`config.mk`:
```
export PLATFORM = ihp-sg13g2
export DESIGN_NAME = control_fsm
export DESIGN_NICKNAME = d
export VERILOG_FILES = /design/src/rtl/control_fsm.sv
export SDC_FILE = /design/constraint.sdc
export NUM_CORES = 1
export LEC_CHECK = 0
export ABC_AREA = 1
export BUFFER_PORTS_ARGS = -buffer_cell sg13g2_buf_2
export CAP_MARGIN = 20
export CORE_ASPECT_RATIO = 1.2
export CORE_MARGIN = 20
export CORE_UTILIZATION = 25
export DETAILED_ROUTE_END_ITERATION = 7
export GPL_TIMING_DRIVEN = 0
export PLACE_DENSITY_LB_ADDON = 0.2
export SLEW_MARGIN = 30
export SYNTH_ARGS = -nofsm -noshare
export SYNTH_HDL_FRONTEND = slang
export SYNTH_SLANG_ARGS = --single-unit
```
`constraint.sdc`:
```
create_clock -name clock -period 2 [get_ports clock]
set_input_delay 0.2 -clock clock [delete_from_list [all_inputs] [get_ports clock]]
set_output_delay 0.2 -clock clock [all_outputs]
set_load 0.05 [all_outputs]
```
`src/rtl/control_fsm.sv`:
```
`default_nettype none
// ============================================================================
// Module  : control_fsm
// Purpose : Multicycle control sequencer for the 16-bit CPU datapath.
// Rev     : 1.0  initial release
// ============================================================================
module control_fsm #(
    parameter int RET_W = 16
) (
    input  logic             clock,
    input  logic             reset,
    input  logic [3:0]       op,
    input  logic [2:0]       funk,
    input  logic             mem_ready,
    output logic             PCWrite,
    output logic             PCWriteCond,
    output logic             BranchNe,
    output logic             IorD,
    output logic             MemRead,
    output logic             MemWrite,
    output logic             IRWrite,
    output logic             RegWrite,
    output logic [1:0]       RegDst,
    output logic [1:0]       MemtoReg,
    output logic             ALUSrcA,
    output logic [1:0]       ALUSrcB,
    output logic [2:0]       ALUOp,
    output logic [1:0]       PCSource,
    output logic             halted,
    output logic             illegal,
    output logic [3:0]       state,
    output logic [RET_W-1:0] retired
);

    typedef enum logic [3:0] {
        S_FETCH  = 4'd0,
        S_DECODE = 4'd1,
        S_MADDR  = 4'd2,
        S_MRD    = 4'd3,
        S_MWB    = 4'd4,
        S_MWR    = 4'd5,
        S_EXR    = 4'd6,
        S_RWB    = 4'd7,
        S_EXI    = 4'd8,
        S_IWB    = 4'd9,
        S_BR     = 4'd10,
        S_JMP    = 4'd11,
        S_HALT   = 4'd12,
        S_ILL    = 4'd13
    } state_t;

    state_t cur_state;
    state_t nxt_state;
    logic   is_sw;
    logic   is_bne;
    logic   is_jal;
    logic   retire;

    // Instruction flavour flags are captured in DECODE so later states never read op.
    always_ff @(posedge clock or posedge reset) begin
        if (reset) begin
            cur_state <= S_FETCH;
            retired   <= '0;
            is_sw     <= 1'b0;
            is_bne    <= 1'b0;
            is_jal    <= 1'b0;
        end else begin
            cur_state <= nxt_state;
            if (cur_state == S_DECODE) begin
                is_sw  <= (op == 4'h3);
                is_bne <= (op == 4'h5);
                is_jal <= (op == 4'h7);
            end
            if (retire) begin
                retired <= retired + RET_W'(1);
            end
        end
    end

    assign state   = cur_state;
    assign halted  = (cur_state == S_HALT);
    assign illegal = (cur_state == S_ILL);

    always_comb begin
        nxt_state   = cur_state;
        retire      = 1'b0;
        PCWrite     = 1'b0;
        PCWriteCond = 1'b0;
        BranchNe    = 1'b0;
        IorD        = 1'b0;
        MemRead     = 1'b0;
        MemWrite    = 1'b0;
        IRWrite     = 1'b0;
        RegWrite    = 1'b0;
        RegDst      = 2'b00;
        MemtoReg    = 2'b00;
        ALUSrcA     = 1'b0;
        ALUSrcB     = 2'b00;
        ALUOp       = 3'b000;
        PCSource    = 2'b00;
        case (cur_state)
            S_FETCH: begin
                MemRead = 1'b1;
                ALUSrcB = 2'b01;
                // The PC/IR loads are gated off while reset is held so nothing commits.
                IRWrite = mem_ready & ~reset;
                PCWrite = mem_ready & ~reset;
                if (mem_ready) begin
                    nxt_state = S_DECODE;
                end
            end
            S_DECODE: begin
                ALUSrcB = 2'b11;
                case (op)
                    4'h0:       nxt_state = (funk == 3'd7) ? S_ILL : S_EXR;
                    4'h1:       nxt_state = S_EXI;
                    4'h2, 4'h3: nxt_state = S_MADDR;
                    4'h4, 4'h5: nxt_state = S_BR;
                    4'h6, 4'h7: nxt_state = S_JMP;
                    4'hF:       nxt_state = S_HALT;
                    default:    nxt_state = S_ILL;
                endcase
            end
            S_MADDR: begin
                ALUSrcA   = 1'b1;
                ALUSrcB   = 2'b10;
                nxt_state = is_sw ? S_MWR : S_MRD;
            end
            S_MRD: begin
                MemRead = 1'b1;
                IorD    = 1'b1;
                if (mem_ready) begin
                    nxt_state = S_MWB;
                end
            end
            S_MWB: begin
                RegWrite  = 1'b1;
                MemtoReg  = 2'b01;
                nxt_state = S_FETCH;
                retire    = 1'b1;
            end
            S_MWR: begin
                MemWrite = 1'b1;
                IorD     = 1'b1;
                if (mem_ready) begin
                    nxt_state = S_FETCH;
                    retire    = 1'b1;
                end
            end
            S_EXR: begin
                ALUSrcA   = 1'b1;
                ALUOp     = funk;
                nxt_state = S_RWB;
            end
            S_RWB: begin
                RegWrite  = 1'b1;
                RegDst    = 2'b01;
                nxt_state = S_FETCH;
                retire    = 1'b1;
            end
            S_EXI: begin
                ALUSrcA   = 1'b1;
                ALUSrcB   = 2'b10;
                nxt_state = S_IWB;
            end
            S_IWB: begin
                RegWrite  = 1'b1;
                nxt_state = S_FETCH;
                retire    = 1'b1;
            end
            S_BR: begin
                ALUSrcA     = 1'b1;
                ALUOp       = 3'b001;
                PCWriteCond = 1'b1;
                PCSource    = 2'b01;
                BranchNe    = is_bne;
                nxt_state   = S_FETCH;
                retire      = 1'b1;
            end
            S_JMP: begin
                PCWrite   = 1'b1;
                PCSource  = 2'b10;
                if (is_jal) begin
                    RegWrite = 1'b1;
                    RegDst   = 2'b10;
                    MemtoReg = 2'b10;
                end
                nxt_state = S_FETCH;
                retire    = 1'b1;
            end
            S_HALT:  nxt_state = S_HALT;
            S_ILL:   nxt_state = S_ILL;
            default: nxt_state = S_FETCH;
        endcase
    end

endmodule
`default_nettype wire

```
`ihp-sg13g2_excerpts/config.mk`:
```
# Some lines of ihp-sg13g2/config.mk
# A value set with ?= is a default, which the design's own settings replace.
export DONT_USE_CELLS += \
sg13g2_lgcp_1 \
sg13g2_sighold \
sg13g2_slgcp_1 \
sg13g2_dfrbp_2
export IO_PLACER_V ?= Metal2
export IO_PLACER_H ?= Metal3
export CORE_MARGIN ?= 17.5
export PLACE_DENSITY ?= 0.65
export MIN_ROUTING_LAYER    ?= Metal2
export MAX_ROUTING_LAYER    ?= Metal5
```
`ihp-sg13g2_excerpts/tech.lef`:
```
# Some lines of ihp-sg13g2/lef/sg13g2_tech.lef
LAYER Metal2
  TYPE ROUTING ;
  DIRECTION VERTICAL ;
  PITCH 0.48 ;
  WIDTH 0.20 ;
END Metal2
LAYER Metal3
  TYPE ROUTING ;
  DIRECTION HORIZONTAL ;
  PITCH 0.42 ;
  WIDTH 0.20 ;
END Metal3
LAYER Metal4
  TYPE ROUTING ;
  DIRECTION VERTICAL ;
  PITCH 0.48 ;
  WIDTH 0.20 ;
END Metal4
LAYER Metal5
  TYPE ROUTING ;
  DIRECTION HORIZONTAL ;
  PITCH 0.42 ;
  WIDTH 0.20 ;
END Metal5
# Some lines of ihp-sg13g2/lef/sg13g2_stdcell.lef
SITE CoreSite
  CLASS CORE ;
  SIZE 0.48 BY 3.78 ;
END CoreSite
```
`ihp-sg13g2_excerpts/setRC.tcl`:
```
# Some lines of ihp-sg13g2/setRC.tcl
# kohm/um and pF/um, for estimates until the routed wires are extracted.
set_layer_rc -layer Metal2 -resistance 2.53519E-03 -capacitance 1.69121E-04
set_layer_rc -layer Metal3 -resistance 1.54329E-03 -capacitance 1.82832E-04
set_layer_rc -layer Metal4 -resistance 6.31424E-04 -capacitance 1.66454E-04
set_layer_rc -layer Metal5 -resistance 6.84051E-04 -capacitance 8.57431E-05
set_wire_rc -signal -resistance 2.07259E-03 -capacitance 1.73072E-04
set_wire_rc -clock -resistance 2.48603E-03 -capacitance 1.44812E-04
```
`ihp-sg13g2_excerpts/cells.lib`:
```
/* An excerpt, not the whole library; the values are those that the flow read. It holds, for a
   selection of cell families, the type with the most instances after synthesis (run 1). It also
   covers part of the worst setup path after synthesis (run 1). Delay tables are given for some arcs
   of that path, cut to the rows and columns near its slews and loads. Further tables are examples,
   with their first few index points only. Everything else is left out. */
/* ihp-sg13g2/lib/sg13g2_stdcell_typ_1p20V_25C.lib */
library (sg13g2_stdcell_typ_1p20V_25C) {
  delay_model : table_lookup;
  capacitive_load_unit (1,pf);
  leakage_power_unit : "1pW";
  time_unit : "1ns";
  voltage_unit : "1V";
  nom_temperature : 25;
  nom_voltage : 1.2;
  operating_conditions (sg13g2_stdcell_typ_1p20V_25C) {
    process : 1;
    temperature : 25;
    voltage : 1.2;
  }
  power_lut_template (POWER_7x7ds1) {
    variable_1 : input_transition_time;
    variable_2 : total_output_net_capacitance;
  }
  lu_table_template (TIMING_DELAY_7x7ds1) {
    variable_1 : input_net_transition;
    variable_2 : total_output_net_capacitance;
  }
  power_lut_template (passive_POWER_7x1ds1) {
    variable_1 : input_transition_time;
  }
  cell (sg13g2_dfrbpq_1) {
    area : 48.9888;
    cell_leakage_power : 510.516;
    pin (Q) {
      direction : "output";
      function : "IQ";
      timing () {
        related_pin : "CLK";
        timing_sense : non_unate;
        timing_type : rising_edge;
        cell_rise (TIMING_DELAY_7x7ds1) {
          index_1 ("0.0186, 0.0966, 0.174");
          index_2 ("0.039, 0.0648, 0.108");
          values ( \
            "0.264872, 0.336742, 0.456284", \
            "0.303134, 0.374646, 0.494267", \
            "0.328671, 0.400172, 0.519756" \
          );
        }
      }
    }
    pin (CLK) {
      direction : "input";
      capacitance : 0.00276968;
      rise_capacitance : 0.00296935;
      fall_capacitance : 0.00253673;
      internal_power () {
        rise_power (passive_POWER_7x1ds1) {
          index_1 ("0.0186, 0.0966");
          values ( \
            "0.0110468, 0.0106605" \
          );
        }
      }
    }
    pin (D) {
      direction : "input";
      capacitance : 0.00141962;
      rise_capacitance : 0.00140953;
      fall_capacitance : 0.00142972;
    }
    pin (RESET_B) {
      direction : "input";
      capacitance : 0.00508666;
      rise_capacitance : 0.00509659;
      fall_capacitance : 0.00507838;
    }
    ff (IQ,IQN) {
      clear : "RESET_B'";
      clocked_on : "CLK";
      next_state : "D";
    }
  }
  cell (sg13g2_inv_1) {
    area : 5.4432;
    cell_leakage_power : 63.0032;
    pin (Y) {
      direction : "output";
      function : "!(A)";
      timing () {
        related_pin : "A";
        timing_sense : negative_unate;
        timing_type : combinational;
        cell_fall (TIMING_DELAY_7x7ds1) {
          index_1 ("0.0186, 0.0966, 0.174, 0.3294, 0.6408, 1.263");
          index_2 ("0.001, 0.0234");
          values ( \
            "0.0198838, 0.0721482", \
            "0.0396842, 0.11785", \
            "0.0504068, 0.151895", \
            "0.0639681, 0.20284", \
            "0.0825663, 0.278092", \
            "0.10692, 0.382434" \
          );
        }
      }
      internal_power () {
        related_pin : "A";
        rise_power (POWER_7x7ds1) {
          index_1 ("0.0186, 0.0966");
          index_2 ("0.001, 0.0234, 0.039");
          values ( \
            "0.00151837, 0.00195253, 0.00194656", \
            "0.00151792, 0.00171085, 0.00178751" \
          );
        }
      }
    }
    pin (A) {
      direction : "input";
      capacitance : 0.00286745;
      rise_capacitance : 0.0029192;
      fall_capacitance : 0.00281571;
    }
  }
  cell (sg13g2_nand2_1) {
    area : 7.2576;
    cell_leakage_power : 81.2456;
    pin (Y) {
      direction : "output";
      function : "!(A*B)";
    }
    pin (A) {
      direction : "input";
      capacitance : 0.00288593;
      rise_capacitance : 0.00292764;
      fall_capacitance : 0.00284422;
    }
    pin (B) {
      direction : "input";
      capacitance : 0.00297812;
      rise_capacitance : 0.00309603;
      fall_capacitance : 0.0028602;
    }
  }
  cell (sg13g2_nor2_1) {
    area : 7.2576;
    cell_leakage_power : 82.9235;
    pin (Y) {
      direction : "output";
      function : "!(A+B)";
      timing () {
        related_pin : "B";
        timing_sense : negative_unate;
        timing_type : combinational;
        cell_rise (TIMING_DELAY_7x7ds1) {
          index_1 ("0.0186, 0.0966");
          index_2 ("0.0234, 0.039, 0.0648");
          values ( \
            "0.167884, 0.257977, 0.406183", \
            "0.203188, 0.293381, 0.442158" \
          );
        }
      }
    }
    pin (A) {
      direction : "input";
      capacitance : 0.00304068;
      rise_capacitance : 0.00301218;
      fall_capacitance : 0.00306918;
    }
    pin (B) {
      direction : "input";
      capacitance : 0.00291906;
      rise_capacitance : 0.00299277;
      fall_capacitance : 0.00284534;
    }
  }
  cell (sg13g2_or2_1) {
    area : 9.072;
    pin (X) {
      direction : "output";
      function : "(A+B)";
      timing () {
        related_pin : "A";
        timing_sense : positive_unate;
        timing_type : combinational;
        cell_rise (TIMING_DELAY_7x7ds1) {
          index_1 ("0.3294, 0.6408");
          index_2 ("0.039, 0.0648");
          values ( \
            "0.264793, 0.336617", \
            "0.318411, 0.389313" \
          );
        }
      }
    }
    pin (A) {
      direction : "input";
      capacitance : 0.00246875;
      rise_capacitance : 0.0024593;
      fall_capacitance : 0.00247819;
    }
    pin (B) {
      direction : "input";
      capacitance : 0.00229712;
      rise_capacitance : 0.00234896;
      fall_capacitance : 0.00224527;
    }
  }
}
```
After elaboration in Yosys (flattened, before gate mapping)
Index checks and enable logic that the tools add are counted.
- eq/ne operators: 25
- reduce and logical (&&, ||, !) cells: 12
- bitwise gates (word level): 2
- add/subtract/negate cells: 1
- mux-type cells: 25
- operators with widths (cell ; count):
    $pmux 4 s9 ; 1
    $eq 4x3->1 const B ; 8
    $eq 4x4->1 const B ; 7
    $pmux 4 s6 ; 1
    $add 16x1->16 const B ; 1
    $eq 4x2->1 const B ; 4
    $mux 4 ; 4
    $pmux 2 s2 ; 3
    $reduce_or 2->1 ; 6
    $mux 1 ; 9
    $eq 4x1->1 const B ; 2
    $logic_not 4->1 ; 2
    $ne 2x2->1 const B ; 3
    $pmux 1 s2 ; 3
    $pmux 2 s3 ; 1
    $pmux 3 s2 ; 1
    $reduce_or 5->1 ; 1
    $reduce_or 4->1 ; 1
    $eq 3x3->1 const B ; 1
    $mux 3 ; 1
    $reduce_and 3->1 ; 1
    $reduce_or 3->1 ; 1
    $mux 2 ; 1
    $and 1x1->1 ; 1
    $not 1->1 ; 1
- logic and storage cells: 70
- bits of input ports: 10
- output and inout bits: 42
- register bits: 23

Longest topological paths before layout
Gate-level depths: netlist (run 1).
- depth after elaboration: 4
- depth in mapped cells: 10
- mapped depth without buffers: 10

Least setup slack after synthesis (run 1)
No wires, ideal clock.
- kind: flip-flop to output port
- start point: register cur_state[3], in the netlist state[3]
- end point: output port RegWrite
- data required time: 1.800 ns
- setup slack: 0.088 ns
- buffers on the path: 0
- arrival time: 1.712 ns
- cell stages (with the launch flop): 8
- path through: dfrbpq_1 -> inv_1 -> nor2_2 -> inv_1 -> nor2_1 -> inv_1 -> nor2_1 -> or2_1
- longest elaborated chain between the ends: 3
- elaborated cells between the ends (all ways): 6
- those cells by class: eq/ne: 4; mux: 1; reduce/logical: 1
- RTL lines (element ; line ; RTL):
    start: declaration ; 52 ; state_t cur_state;
    start signal: assignment ; 68 ; cur_state <= nxt_state;
    $eq 4x4->1 / $eq 4x3->1 (equally long branches) ; 101 ; case (cur_state)
    $reduce_or 3->1 (no source line) ; - ;
    $pmux 1 s2 * ; 101 ;
    end: declaration ; 22 ; output logic RegWrite,
Mark *: on every way between the ends. The rest lies on a longest branch, timed or not.

Worst setup path after layout (run 1)
- start point: register cur_state[1], in the netlist state[1]
- end point: output port ALUOp[2]
- longest elaborated chain between the ends: 2
- elaborated cells between the ends (all ways): 3
- those cells by class: eq/ne: 2; mux: 1
- RTL lines (element ; line ; RTL):
    $eq 4x4->1 / $eq 4x3->1 (equally long branches) ; 101 ;
    $pmux 3 s2 * ; 101 ;
    end: declaration ; 27 ; output logic [2:0] ALUOp,
Marks and branches as above.

Cells and area after synthesis (run 1), for the excerpt's cell types
- instances and area (cell ; count ; area of all instances (sq um)):
    inv_1 ; 36 ; 196.0
    nand2_1 ; 24 ; 174.2
    dfrbpq_1 ; 23 ; 1126.7
    nor2_1 ; 18 ; 130.6
    or2_1 ; 1 ; 9.1
    other types (19) ; 81 ; 834.6
    total ; 183 ; 2471.2

Cell delays on the worst setup path before layout (run 1)
No wires, ideal clock.
- kind: flip-flop to output port
- clock arrival at the launching flip-flop: 0.0000 ns
- arcs (cell ; arc ; edges ; slew at the input (ns) ; output load (pF) ; arc delay (ns) ; arrival at the output (ns)):
    dfrbpq_1 ; CLK to Q ; rise to rise ; 0.0000 ; 0.0644 ; 0.3267 ; 0.3267
    inv_1 ; A to Y ; rise to fall ; 0.2676 ; 0.0083 ; 0.0989 ; 0.4255
    nor2_2 ; B to Y ; fall to rise ; 0.0736 ; 0.0117 ; 0.0827 ; 0.5082
    inv_1 ; A to Y ; rise to fall ; 0.0912 ; 0.0059 ; 0.0551 ; 0.5632
    nor2_1 ; B to Y ; fall to rise ; 0.0381 ; 0.0529 ; 0.3469 ; 0.9101
    inv_1 ; A to Y ; rise to fall ; 0.4443 ; 0.0058 ; 0.1047 ; 1.0148
    nor2_1 ; B to Y ; fall to rise ; 0.0854 ; 0.0548 ; 0.3791 ; 1.3939
    or2_1 ; A to X ; rise to rise ; 0.4593 ; 0.0500 ; 0.3176 ; 1.7115
- arrival time: 1.7115 ns
- data required time: 1.8000 ns
- setup slack: 0.0885 ns

==> results.txt, run 1 <==
----------------------------------------------------
[STA]
  Achievable Freq ... 684 MHz
  Minimum hold slack ... 0.216 ns
  Number of endpoints failing setup at the final stage ... 0
  Setup Skew ... 0.00253 ns
  Headroom to the max-slew limit ... 90.3%
  Minimum clock period after layout ... 1.46 ns
  Pins over their fanout limit ... 0
  Fin. Hold Viols ... 0
  Transition time at the pin with the least slew margin ... 0.243 ns
  Pins Over Slew Limit ... 0
  Final Cycle Share ... 73.1%
  Setup TNS ... 0 ns
  Worst setup slack after layout ... 0.538 ns
  RSZ-0062 raised after global routing ... no

[Run status]
  Result of the run ... finished clean

[Layout]
  Fill count ... 682
  Fraction of layout instances using a drive strength above 1 ... 29.0%
  Number of cells in the finished layout apart from fillers ... 245
  Sequential cell area ... 1130 um^2
  Net count of the finished layout ... 256
  Area grow syn2layout ... 23.3%
  Multi-input combinational cell area ... 1110 um^2
  Ant. Diodes ... 0
  Post-layout util ... 31.9%

[Critical path]
  R2r startpoint ... state[1]
  R2R Path End ... retired[9]
  Worst r2r path cells ... 9
  Worst EP arrival ... 1.26 ns
  Nature of the critical path startpoint ... flip-flop
  Maximum fanout along the worst path ... 8
  Setup CP Type ... reg -> out
  Launch point of the critical path ... state[1]
  Sort of element at the end of the critical path ... output pin
  Data required, critical path ... 1.80 ns
  Reg-to-reg setup timing slack ... 0.73 ns

[Drt]
  Routed wirelength normalized by instance count ... 21.9 um
  Router iterations before antenna repair ... 4
  Initial drt markers ... 38
  DRT antenna net count ... 0
  Detailed-route wire length ... 5370 um
  Residual DRC count ... 0
  Drt via density ... 5.21
  Vias ... 1,276

[Clock network]
  Deepest level of the CTS H-tree ... 2
  CTS buffer count ... 5
  Post-CTS setup-driven buffer insertion count ... 0
  Resized Gates After CTS ... 0
  Clock latency on the worst-skew pair ... 0.19 ns
  Hold buffers post-CTS ... 0
  CTS tree ... built
  Max clock buf depth ... 2
  Clock Sinks ... 23
  Clock slew at the register clock pins of the worst setup and hold paths ... 0.04 ns
  Cell at the root of the clock tree ... sg13g2_buf_4

[Power]
  NetSw ... 904 uW
  Clock Power Share ... 9.2%
  Combinational group share of total power ... 48.4%
  Internal power summed over all cells ... 1180 uW
  VDD IR-drop max ... 8.95 mV
  Switching part of the total power ... 43.4%
  Power density over the cells ... 683 nW/um^2
  Sequential power share ... 42.4%
  LEAKAGE ... 0.414 uW

[Synth]
  Post-synthesis area per instance ... 13.5 um^2
  Synthesized instance count ... 183
  Cell area after synthesis ... 2470 um^2
  Number of storage elements in the synthesis netlist ... 23
  Net Count, Synth ... 193
  Cell variety after synth ... 24
  Sequential area share after synthesis ... 45.6%
  Number of warnings reported in the yosys synthesis log ... 1

[Floorplanning]
  Die outline width ... 131 um
  Top Ports ... 52
  Die extent in y ... 149 um
  Starting density of the core ... 25.9%
  Area of the die ... 19,500 um^2
  Well tap count ... 0
  Core region area ... 9550 um^2
  Standard-cell row count ... 28

[Place]
  Placed insts ... 239
  Final weighted congestion of routability-driven global placement ... 0.537
  Pre-CTS WS ... 0.729 ns
  Count of input and output buffers ... 51
  Final HPWL DP ... 4540 um

[Global route]
  Number of antenna violations at the first check in global routing ... 0
  Pin count of the biggest net entering global routing ... 9
  First-pass GRT wire length ... 8470 um
  Total grt overflow ... 0
  Via count of the first global-routing pass ... 1,344
  Total global-route track usage ... 3.98%

[Run]
  Total of max-cap violations ... 0

[Worst hold path]
  Beginning of the worst hold path ... op[0]
  Worst Hold Depth ... 3
  Capture endpoint of the worst hold path ... is_bne
  Tightest Hold Check Type ... in -> reg

----------------------------------------------------
## power by group through the flow
stage	clock network [uW]	logic (uW)	registers (uW)
final	191	1010	883
after global routing	212	1100	895
after CTS	198	1020	884
after detailed placement	0	1020	891
after global placement	0	1000	908
after floorplan	0	574	1050
## layout make-up
type	instances	share of cell area, %
Sequential cell	23	37.0
Timing Repair Buffer	56	16.4
Inverter	39	7.26
Clock buffer	5	2.38
Multi-Input combinational cell	119	36.4
Clock inverter	1	0.179
Buffer	2	0.476
## Yosys cell counts, drive strengths merged
| cell type | n | area share [%] |
|---|---|---|
| a221oi | 2 | 1.2 |
| nor2b | 8 | 2.9 |
| a21oi | 11 | 4.0 |
| o21ai | 4 | 1.5 |
| nand3 | 14 | 5.1 |
| dfrbpq | 23 | 46 |
| xnor2 | 5 | 2.9 |
| and2 | 1 | 0.37 |
| inv | 39 | 9.0 |
| nand3b | 2 | 1.0 |
| nor2 | 27 | 9.3 |
| buf | 2 | 0.59 |
| nand2b | 3 | 1.1 |
| xor2 | 3 | 1.8 |
| nor3 | 8 | 3.5 |
| or2 | 1 | 0.37 |
| nand2 | 25 | 7.5 |
| a21o | 1 | 0.51 |
| nand4 | 4 | 1.8 |
## kinds of logic (layout without fill, tap and decap cells)
| logic type | count (synthesis) | after routing | share of synthesized area [%] |
|---|---|---|---|
| and+or+nand+nor | 93 | 93 | 33.0 |
| buffers and inverters | 41 | 103 | 9.54 |
| xor gates and xnor gates | 8 | 8 | 4.70 |
| AOI/OAI and AO/OA | 18 | 18 | 7.20 |
| DFF | 23 | 23 | 45.6 |
## metal layers
metal   global-route usage, %  routed length [um]
Metal5                      0                   0
Metal4                      0                  12
Metal3                   6.55                2440
Metal2                   9.82                2920
## cells in the final DEF, fill, tap and decap left out, drive strengths merged, types with 3 or more instances in the layout
| cell type | Yosys | routed |
|---|---|---|
| nand2 | 25 | 25 |
| nor3 | 8 | 8 |
| a21oi | 11 | 11 |
| o21ai | 4 | 4 |
| nor2b | 8 | 8 |
| dfrbpq | 23 | 23 |
| nor2 | 27 | 27 |
| nand3 | 14 | 14 |
| xnor2 | 5 | 5 |
| nand2b | 3 | 3 |
| nand4 | 4 | 4 |
| inv | 39 | 40 |
| buf | 2 | 63 |
| xor2 | 3 | 3 |
## critical path: stages, from the launching register on
cell,delay [ns]
sg13g2_dfrbpq_1,0.19
sg13g2_buf_1,0.19
sg13g2_nor2b_1,0.14
sg13g2_inv_1,0.07
sg13g2_nor2_1,0.16
sg13g2_inv_1,0.09
sg13g2_nor2b_1,0.07
sg13g2_buf_2,0.16
## state kept, by name, indices dropped and copies added, names as in the netlist
register  flops
is_jal        1
is_bne        1
retired      16
state         4
is_sw         1
## stage by stage
step | area, um^2 | total power [uW]
3_5_place_dp | 2970 | 1910
6_report | 3050 | 2080
2_1_floorplan | 2470 | 1620
3_3_place_gp | 2930 | 1910
4_1_cts | 3050 | 2110
5_1_grt | 3050 | 2210
## worst max-delay path by stage
stage                      end  slack (ns)
floorplan             RegWrite        0.09
global placement    retired[9]        0.80
detailed placement    ALUOp[2]        0.73
CTS                   ALUOp[2]        0.51
global route           ALUSrcA        0.40
finish                ALUOp[2]        0.54
No activity file was read; power rests on OpenSTA's default activity.
==> inputs of run 2 (changes only) <==
==> constraint.sdc (replaced) <==
create_clock -name clock -period 1.3 [get_ports clock]
set_input_delay 0.13 -clock clock [delete_from_list [all_inputs] [get_ports clock]]
set_output_delay 0.13 -clock clock [all_outputs]
set_load 0.05 [all_outputs]
==> run 2 against run 1 <==
Effect of this change:
- critical path depth stayed put
- worst setup slack got worse by 0.43 ns
- die area is the same
- power increased by 61%
- sequential share of layout area is 1.5 points lower
- global-route usage hardly changed
- cell count increased by 4.9%
- critical path type unchanged
- critical endpoint unchanged
==> results.txt, run 2 (same netlist as run 1, synthesis figures left out) <==
----------------------------------------------------
[Layout]
  Multi-input combinational cell area ... 1140 um^2
  Most common cell after layout, fill and taps aside ... sg13g2_buf_2
  Commonest cells after routing, fill and taps aside ... sg13g2_buf_2, sg13g2_inv_1, sg13g2_nand2_1
  Fraction of layout instances using a drive strength above 1 ... 33.5%
  Max reg flops ... 16
  Area grow syn2layout ... 29.5%
  Sequential cell area ... 1130 um^2
  Post-Layout Inst Area ... 3200 um^2
  Fill count ... 657
  Net count of the finished layout ... 266
  Ant. Diodes ... 0
  Biggest register ... retired

[Run status]
  Result of the run ... finished clean

[Place]
  Count of input and output buffers ... 51
  Final weighted congestion of routability-driven global placement ... 0.525
  Post-placement cell area ... 3000 um^2
  Final HPWL DP ... 4570 um

[Clock network]
  CTS tree ... built
  Hold buffers post-CTS ... 0
  Clock Sinks ... 23
  Clock slew at the register clock pins of the worst setup and hold paths ... 0.04 ns
  Max clock buf depth ... 2
  Deepest level of the CTS H-tree ... 2
  CTS buffer count ... 5
  Clock latency on the worst-skew pair ... 0.19 ns
  Cell at the root of the clock tree ... sg13g2_buf_4

[Drt]
  Metal2 wire length ... 3260 um
  Initial drt markers ... 70
  DRT antenna net count ... 0
  Detailed-route wire length ... 5570 um
  Router iterations before antenna repair ... 4
  Detailed-routed wire length on Metal4 ... 8 um
  Drt via density ... 5.11
  Top Metal Used ... Metal4
  Residual DRC count ... 0
  Routed wirelength normalized by instance count ... 21.7 um
  Vias ... 1,313
  Routed length on Metal3 ... 2300 um

[Floorplanning]
  Top Ports ... 52
  Starting density of the core ... 25.9%
  Area of the die ... 19,500 um^2
  Core region area ... 9550 um^2
  Standard-cell row count ... 28
  Die outline width ... 131 um
  Well tap count ... 0
  Die extent in y ... 149 um

[Global route]
  Number of antenna violations at the first check in global routing ... 0
  First-pass GRT wire length ... 8510 um
  Total global-route track usage ... 4.02%
  Total grt overflow ... 0
  Via count of the first global-routing pass ... 1,354
  Pin count of the biggest net entering global routing ... 9

[STA]
  Pins Over Slew Limit ... 0
  Achievable Freq ... 839 MHz
  Fin. Hold Viols ... 0
  Headroom to the max-slew limit ... 90.5%
  Setup Skew ... 0.00550 ns
  Transition time at the pin with the least slew margin ... 0.238 ns
  Pins over their fanout limit ... 0
  RSZ-0062 raised after global routing ... no
  Number of endpoints failing setup at the final stage ... 0
  Minimum hold slack ... 0.142 ns
  Final Cycle Share ... 91.7%
  Minimum clock period after layout ... 1.19 ns

[Critical path]
  Biggest cell delay along the critical path ... 0.25 ns
  Kind of cell adding the most delay to the critical path ... buffers and inverters
  Nature of the critical path startpoint ... flip-flop
  Maximum fanout along the worst path ... 6
  Standard cell with the maximum stage delay on the critical path ... sg13g2_dfrbpq_2
  Cells along the critical path ... inv_4 > nor2_2 > inv_1 > nor2_2 > inv_1 > nor2b_1 > buf_2
  Critical path buffer and inverter count ... 4
  Worst EP arrival ... 1.06 ns
  Data required, critical path ... 1.17 ns
  Sort of element at the end of the critical path ... output pin
  Setup CP Type ... reg -> out

[Run]
  Total of max-cap violations ... 0

[Power]
  Power density over the cells ... 1050 nW/um^2
  VDD IR-drop max ... 9.74 mV
  LEAKAGE ... 0.407 uW
  Total power ... 3350 uW

[Worst hold path]
  Tightest Hold Check Type ... in -> reg

----------------------------------------------------
## run 2: where the power goes
| group | internal, uW | switching, uW |
|---|---|---|
| registers | 1240 | 137 |
| logic | 507 | 1150 |
| clock network | 161 | 155 |
| total | 1900 | 1440 |
## run 2: final cells by class
type	instances	share of cell area, %
timing repair buffer	66	18.5
inverter	39	6.97
multi-input combinational	119	35.7
clock buffer	7	2.72
buffer	2	0.510
sequential	23	35.4
clock inverter	1	0.170
## run 2: path summary, 6_finish.rpt
check	start	to	slack, ns	depth (start not counted)
worst max-delay path	state[2]	ALUOp[2]	0.11	7
worst min-delay path	op[2]	is_jal	0.14	3
worst max register to register	state[2]	retired[15]	0.14	9
worst min register to register	retired[3]	retired[3]	0.30	1
max in group asynchronous	reset	retired[10]	0.65	4
min in group asynchronous	reset	retired[6]	0.35	3
## run 2: timing repair
item                                    4_1_cts  5_1_grt
pin swaps                                     0        7
setup buffers                                 0       10
endpoints found under the setup margin        8       13
resized for setup                             3        6
## run 2: worst register-to-register path, delay by kind of cell (launching register included)
kind | cells | stage delay, ns
AND/OR/NAND/NOR | 7 | 0.67
flip-flops | 1 | 0.25
buffers and inverters | 2 | 0.15
## run 2: routing by layer
layer | track usage [%] | vias up
Metal1 | - | 742
Metal2 | 10.8 | 567
Metal3 | 5.96 | 4
Metal4 | 0 | 0
Metal5 | 0 | -
## run 2: stage by stage
| step | worst slack, ns | util [%] | TNS, ns | instances |
|---|---|---|---|---|
| detailed placement | 0.0212 | 31.4 | 0 | 239 |
| finish | 0.108 | 33.5 | 0 | 257 |
| global route | 0.0193 | 33.5 | 0 | 257 |
| floorplan | -0.0800 | - | -0.107 | 183 |
| global placement | 0.149 | 31.0 | 0 | 234 |
| CTS | 0.0244 | 32.4 | 0 | 247 |
